File: src/rtl/ps2_byte_collector.sv
// ps2_byte_collector
// Deserialises PS/2 keyboard frames (start, 8 data bits LSB first, odd parity,
// stop) and hands each good byte to the datastore with a one-cycle write strobe
// and an auto-incrementing slot index.
// Optional build macro: PS2_BREAK_FILTER_EN -- when defined, break sequences
// (0xF0 plus the following byte) and 0xE0 prefixes are not written, so only
// make codes reach the datastore.

module ps2_byte_collector #(
   parameter int DEPTH   = 28,
   parameter int TIMEOUT = 5000
) (
   input  logic       clk,
   input  logic       reset,
   input  logic       ps2_clk,
   input  logic       ps2_data,
   input  logic       clear,
   output logic [7:0] ps2data_out,
   output logic [4:0] index,
   output logic       write_enable,
   output logic       full,
   output logic       frame_err
);

   localparam int TO_W = $clog2(TIMEOUT + 1);

   typedef enum logic [1:0] {
      IDLE,
      DATA,
      PARITY,
      STOP
   } state_t;

   logic [1:0]      r_clkSync;
   logic [1:0]      r_dataSync;
   logic            r_clkDly;
   state_t          r_state;
   state_t          w_nextState;
   logic [7:0]      r_sr;
   logic [2:0]      r_bitCnt;
   logic            r_parity;
   logic [TO_W-1:0] r_toCnt;
   logic [4:0]      r_wrPtr;

   logic w_fe;
   logic w_bit;
   logic w_timeout;
   logic w_stopFe;
   logic w_good;
   logic w_bad;
   logic w_offer;

   // Two-flop synchronisers on both pins plus a delay flop on the clock path for edge detection
   always_ff @(posedge clk or negedge reset) begin
      if (!reset) begin
         r_clkSync  <= 2'b11;
         r_dataSync <= 2'b11;
         r_clkDly   <= 1'b1;
      end else begin
         r_clkSync  <= {r_clkSync[0], ps2_clk};
         r_dataSync <= {r_dataSync[0], ps2_data};
         r_clkDly   <= r_clkSync[1];
      end
   end

   assign w_fe      = r_clkDly & ~r_clkSync[1];
   assign w_bit     = r_dataSync[1];
   assign w_timeout = (r_toCnt == TO_W'(TIMEOUT));

   // FSM state register
   always_ff @(posedge clk or negedge reset) begin
      if (!reset) begin
         r_state <= IDLE;
      end else begin
         r_state <= w_nextState;
      end
   end

   // Next-state logic: a stalled frame is abandoned, otherwise advance one field per PS/2 falling edge
   always_comb begin
      w_nextState = r_state;
      if (w_timeout) begin
         w_nextState = IDLE;
      end else if (w_fe) begin
         case (r_state)
            IDLE:    if (!w_bit) w_nextState = DATA;
            DATA:    if (r_bitCnt == 3'd7) w_nextState = PARITY;
            PARITY:  w_nextState = STOP;
            STOP:    w_nextState = IDLE;
            default: w_nextState = IDLE;
         endcase
      end
   end

   // Shift register, bit counter and parity capture, all sampled in the falling-edge cycle
   always_ff @(posedge clk or negedge reset) begin
      if (!reset) begin
         r_sr     <= 8'h00;
         r_bitCnt <= 3'd0;
         r_parity <= 1'b0;
      end else if (w_fe && !w_timeout) begin
         case (r_state)
            IDLE:    r_bitCnt <= 3'd0;
            DATA: begin
               r_sr     <= {w_bit, r_sr[7:1]};
               r_bitCnt <= r_bitCnt + 3'd1;
            end
            PARITY:  r_parity <= w_bit;
            default: ;
         endcase
      end
   end

   // Stall timer: restarts on every PS/2 edge and only runs while a frame is in progress
   always_ff @(posedge clk or negedge reset) begin
      if (!reset) begin
         r_toCnt <= '0;
      end else if (r_state == IDLE || w_fe) begin
         r_toCnt <= '0;
      end else if (!w_timeout) begin
         r_toCnt <= r_toCnt + 1'b1;
      end
   end

   assign w_stopFe = w_fe && !w_timeout && (r_state == STOP);
   assign w_good   = w_stopFe && w_bit && (^{r_sr, r_parity});
   assign w_bad    = w_stopFe && !w_good;

`ifdef PS2_BREAK_FILTER_EN
   logic r_break;
   logic w_breakNext;

   // Break filter: 0xF0 arms the flag, the byte after it is swallowed, 0xE0 prefixes never pass
   always_comb begin
      w_offer     = 1'b0;
      w_breakNext = r_break;
      if (w_good) begin
         if (r_sr == 8'hF0) begin
            w_breakNext = 1'b1;
         end else if (r_break) begin
            w_breakNext = 1'b0;
         end else if (r_sr != 8'hE0) begin
            w_offer = 1'b1;
         end
      end
   end

   // Break flag register, cleared together with the buffer fill
   always_ff @(posedge clk or negedge reset) begin
      if (!reset) begin
         r_break <= 1'b0;
      end else if (clear) begin
         r_break <= 1'b0;
      end else begin
         r_break <= w_breakNext;
      end
   end
`else
   assign w_offer = w_good;
`endif

   // Accept stage: registered strobe/error, write pointer with saturation at DEPTH, clear has priority
   always_ff @(posedge clk or negedge reset) begin
      if (!reset) begin
         ps2data_out  <= 8'h00;
         index        <= 5'd0;
         write_enable <= 1'b0;
         full         <= 1'b0;
         frame_err    <= 1'b0;
         r_wrPtr      <= 5'd0;
      end else begin
         write_enable <= 1'b0;
         frame_err    <= w_bad;
         if (clear) begin
            r_wrPtr <= 5'd0;
            full    <= 1'b0;
         end else if (w_offer && !full) begin
            ps2data_out  <= r_sr;
            index        <= r_wrPtr;
            write_enable <= 1'b1;
            r_wrPtr      <= r_wrPtr + 5'd1;
            if (r_wrPtr == 5'(DEPTH - 1)) begin
               full <= 1'b1;
            end
         end
      end
   end

endmodule

File: config.mk
export PLATFORM = asap7
export DESIGN_NAME = ps2_byte_collector
export DESIGN_NICKNAME = d
export VERILOG_FILES = /design/src/rtl/ps2_byte_collector.sv
export SDC_FILE = /design/constraint.sdc
export NUM_CORES = 1
export LEC_CHECK = 0
export BUFFER_PORTS_ARGS = -buffer_cell BUFx2_ASAP7_75t_R
export CORE_MARGIN = 1
export CORE_UTILIZATION = 64
export CORNER = WC
export CTS_CLUSTER_DIAMETER = 50
export DETAILED_ROUTE_END_ITERATION = 7
export PLACE_DENSITY = 0.86
export SKIP_CTS_REPAIR_TIMING = 1
export SYNTH_ARGS = -nofsm -noshare
export SYNTH_HDL_FRONTEND = slang
export SYNTH_SLANG_ARGS = --single-unit
File: constraint.sdc
# times in ps, capacitances in fF
create_clock -name clk -period 1105 [get_ports clk]
set_input_delay 110.5 -clock clk [delete_from_list [all_inputs] [get_ports clk]]
set_output_delay 110.5 -clock clk [all_outputs]
set_load 5 [all_outputs]
[Yosys cells after proc, flatten, opt, wreduce, memory -nomap -nowiden]
Cells that the tools add are included.
Word-level totals
  register bits after elaboration: 53
  bits of input ports: 5
  logic and storage cells: 66
Cells by class
  eq/ne operators: 9
  reductions and logical operators: 22
  bitwise logic cells: 3
  muxes and demuxes: 15
  add/subtract/negate cells: 3
Operators with widths (count)
  13-bit two-way mux: 2
  13-bit by 1-bit adder with 13-bit output (second input constant): 1
  13-bit == test (second input constant): 1
  5-bit two-way mux: 2
  2-bit AND reduction: 5
  9-bit XOR reduction: 1
  2-bit two-way mux: 4
  2-bit case mux with 4 select lines: 1
  2-bit nonzero test: 4
  1-bit logical AND: 6
  3-bit != test (second input constant): 2
  3-bit case mux with 2 select lines: 1
  5-bit by 1-bit adder with 5-bit output (second input constant): 1
  5-bit == test (second input constant): 1
  1-bit two-way mux: 5
  2-bit == test (second input constant): 2
  3-bit by 1-bit adder with 3-bit output (second input constant): 1
  3-bit == test (second input constant): 1
  1-bit logical NOT: 3
  3-bit AND reduction: 1
  2-bit by 1-bit == test with 1-bit output (second input constant): 1
  2-bit logical NOT: 1
  2-bit by 1-bit != test with 1-bit output (second input constant): 1
  1-bit NOT: 2
  other kinds (2): 2

[Logic depth before layout (Yosys ltp)]
  depth after elaboration: 9
  mapped depth: 8
  gate-level depth less buffers: 6

[Worst setup path after synthesis]
No wires, ideal clock.
  kind: register to register
  start point: reg r_toCnt[0]
  end point: reg r_toCnt[12]
  required time: 1069.9 ps
  cell stages (with the launch flop): 7
  clock period less this slack: 492.6 ps
  arrival time: 457.5 ps
  slack: 612.4 ps
  path buffers: 0
  cells stage by stage: DFFASRHQNx1 > OR5x1 > OR3x1 > OR3x1 > OR3x1 > OAI21x1 > AND3x2
Between the ends
  longest elaborated chain between the ends: 3
Ends and longest elaborated chain
  start: declaration: RTL line 42  | logic [TO_W-1:0] r_toCnt;
  start signal: assignment: RTL line 121  | r_toCnt <= r_toCnt + 1'b1;
  13-bit by 1-bit adder with 13-bit output: RTL line 121
  13-bit two-way mux: RTL line 120  | end else if (!w_timeout) begin
  13-bit two-way mux: RTL line 118  | end else if (r_state == IDLE || w_fe) begin
Parallel ways exist; a longest one is shown, timed or not. The select of a mux whose other input is x is not followed.
A chain may end at the register's enable or synchronous reset.

[Worst setup path in the final report]
  start point: reg r_state[1]
  end point: reg r_wrPtr[3]
Between the ends
  longest elaborated chain between the ends: 6
Ends and longest elaborated chain
  start: declaration: RTL line 37  | state_t r_state;
  start signal: assignment: RTL line 75  | r_state <= w_nextState;
  2-bit == test: RTL line 125  | assign w_stopFe = w_fe && !w_timeout && (r_state == STOP);
  1-bit logical AND: RTL line 125
  1-bit logical AND (2 in a row): RTL line 126  | assign w_good = w_stopFe && w_bit && (^{r_sr, r_parity});
  1-bit logical AND: RTL line 177  | end else if (w_offer && !full) begin
  2-bit nonzero test (no source line)
  end signal: assignment: RTL line 181  | r_wrPtr <= r_wrPtr + 5'd1;
  end: declaration: RTL line 43  | logic [4:0] r_wrPtr;
No other way between the ends.

==> results.tsv <==
stage	metric	value	unit
yosys	async_flop_share	100	%
setup_path	critPathRequiredTime	1167	ps
die	start_util	65.4	%
setup_path	crit_buf_inv	0	
routing	vias	2443	
global_route	grt_usage	7.71	%
die	dieArea	94.0	sq um
routing	dr_wl_m3	299	um
die	rows	28	
die	die_w	9.69	um
yosys	synth_area	37.9	sq um
layout	n_fill_cell	301	
sta	rsz0062_at_grt	false	
yosys	yosys.area.top_type	DFFASRHQNx1	
sta	worstMarginPinSlew	244	ps
yosys	yosysMostFrequentCell	DFFASRHQNx1	
setup_path	reg2regPathDepth	5	
yosys	synth_cell_type_count	28	
flow_run	cap_viol_max_count	0	
place	dp_hpwl	439	um
routing	detail_route.iter0.violations	46	
global_route	gr-total-overflow	0	
setup_path	r2r_end	r_wrPtr[3]	
sta	hold_viol	0	
layout	nets	325	
yosys	synth_seq_cells	53	
yosys	yosysTopAreaCellShare	53.0	%
power_and_ir_drop	power_leakage	391	nW
die	coreArea	58.0	sq um
layout	antenna_cells	0	
clock_tree	cts_tree	done	
setup_path	cp-end-kind	flop	
clock_tree	clock_latency	88	ps
sta	timing.fmax	1730	MHz
layout	final_cell_area	43.0	sq um
layout	area_growth	13.4	%
yosys	synth-seq-area-share	53.0	%
global_route	grt_pass1_vias	2163	
yosys	ys_top_cells_by_count	DFFASRHQNx1 (53), INVx1 (42), OA21x2 (24)	
die	fp.dieH	9.69	um
setup_path	crit_cells	5	
clock_tree	htreeDepth	2	
routing	drcViolationCount	0	
place	place_congestion	0.580	
yosys	synth.area.top_cells	DFFASRHQNx1 (53%), OA21x2 (6.5%), INVx1 (4.8%), OR4x1 (4.6%), NAND2x1 (3.5%)	
sta	hold_slack	8.53	ps
routing	wl_m4	62	um
routing	routedLengthm2	210	um
power_and_ir_drop	max-vdd-ir-drop	1.74	mV
yosys	syn_inst	253	
outcome	status	complete, no violations	
setup_path	crit_family	simple AND/OR/NAND/NOR gates	
setup_path	critPathKind	flop to flop	
sta	slew_headroom	23.7	%
setup_path	crit_start	r_state[1]	
setup_path	cp_data_arrival_time	641	ps
clock_tree	clk_path_buf_depth	2	
routing	drtAntennaViolNets	0	
sta	fin_setup_tns	0	ps
power_and_ir_drop	p_per_area	4040	nW/um^2
sta	skew	10.2	ps
sta	finalSetupViolCount	0	
setup_path	cp-endpoint	r_wrPtr[3]	
yosys	synth_ff_type	DFFASRHQNx1	
layout	drive_gt1_share	23.7	%
clock_tree	root_buffer	BUFx2	
setup_path	crit_chain	OR4x1 -> AO21x1 -> NOR2x1 -> AND4x1 -> AO33x2	
setup_path	cp_slowest_cell	DFFASRHQNx1	
min_path	hold_depth	1	
setup_path	crit_fanout	17	
sta	slew_violations	0	
global_route	grt_pass1_wl	960	um
setup_path	rrSetupSlack	525	ps
sta	setup_slack	525	ps
min_path	min_path_type	input pin to flop	
die	ioPinCount	21	
routing	wl	583	um
place	pre_cts_slack	536	ps
sta	period_share	52.5	%
clock_tree	cts_buffers	5	
place	placed_area	42.4	sq um
yosys	syn_area_per_cell	0.150	sq um
sta	period_needed	580	ps
place	port-buffer-count	20	
routing	wl_per_cell	1.55	um
global_route	grt_max_degree	33	
clock_tree	cts_sinks	53	
clock_tree	clk_pin_slew_worst_paths	73	ps
yosys	yosysWarningCount	1	
setup_path	max_stage_delay	147	ps
setup_path	critPathLaunchType	flop	
routing	first_pass_iters	3	
routing	vias_per_cell	6.48	
setup_path	r2r_start	r_state[1]	
[per-stage QoR]
step / utilization, % / power (W) / std cells
global placement: 73.1 / 0.000154 / 369
detailed placement: 73.1 / 0.000155 / 369
global route: 74.1 / 0.000179 / 377
finish: 74.1 / 0.000174 / 377
CTS: 74.1 / 0.000173 / 377
floorplan: - / 0.000146 / 305
[sequential cells by signal, summed over array words and instances (netlist names)]
| register | flops |
|---|---|
| r_toCnt | 13 |
| ps2data_out | 8 |
| r_sr | 8 |
| index | 5 |
| r_wrPtr | 5 |
| r_bitCnt | 3 |
| r_clkSync | 2 |
| r_dataSync | 2 |
| r_state | 2 |
| frame_err | 1 |
| full | 1 |
| r_clkDly | 1 |
| r_parity | 1 |
| write_enable | 1 |
[worst min-delay path by stage]
stage / to / slack [ps] / from
2_1_floorplan: r_clkSync[1] / 67 / r_clkSync[0]
3_3_place_gp: r_dataSync[1] / 68 / r_dataSync[0]
3_5_place_dp: r_clkSync[1] / 69 / r_clkSync[0]
4_1_cts: r_clkSync[0] / 8 / ps2_clk
5_1_grt: r_clkSync[0] / 2 / ps2_clk
6_report: r_dataSync[0] / 9 / ps2_data
[layout make-up]
type | count | area [sq um] | area share [%]
clock inverters | 1 | 0.0875 | 0.204
multi-input cells | 144 | 15.0 | 34.8
flip-flops and latches | 53 | 20.1 | 46.7
repair buffers | 21 | 1.53 | 3.56
well taps | 56 | 1.63 | 3.80
inverters | 42 | 1.84 | 4.27
tie cells | 53 | 2.32 | 5.39
clock buffers | 7 | 0.510 | 1.19
[per-layer routing]
layer,up-vias,GRT usage [%],part of all wire (%)
M4,18,2.49,11
M3,158,14.9,51
M5,0,1.98,1.7
M7,-,0,0
M2,1343,18.6,36
M6,0,0,0
M1,924,-,-
[report_power, final]
part | switching [W] | internal, W | leakage [nW]
Sequential | 0.0000103 | 0.0000513 | 113
Clock | 0.0000135 | 0.00000542 | 8.01
Combinational | 0.0000546 | 0.0000383 | 269
Total | 0.0000784 | 0.0000950 | 391
[kinds of logic (layout without fill, tap and decap cells)]
group | after synthesis | in the layout | share of synthesized area [%]
compound gates | 46 | 46 | 12.9
xor+xnor | 11 | 11 | 4.69
buf+inv | 55 | 71 | 7.35
flops | 53 | 53 | 53.0
other cells | 1 | 53 | 0.115
simple gates | 87 | 87 | 21.9
[cell usage in the layout (no fill, tap or decap), types with 2 or more instances in the layout]
cell / count
AND2x2: 4
AND3x1: 11
AND4x1: 5
AND5x1: 3
AO21x1: 6
AO32x1: 3
AOI21x1: 5
BUFx2: 28
DFFASRHQNx1: 53
INVx1: 42
NAND2x1: 15
NOR2x1: 8
NOR3x1: 2
OA21x2: 24
OAI21x1: 5
OR2x2: 6
OR3x1: 12
OR4x1: 17
OR5x1: 2
TIEHIx1: 53
XNOR2x2: 6
XOR2x2: 4
Power figures use the tool's default switching activity.
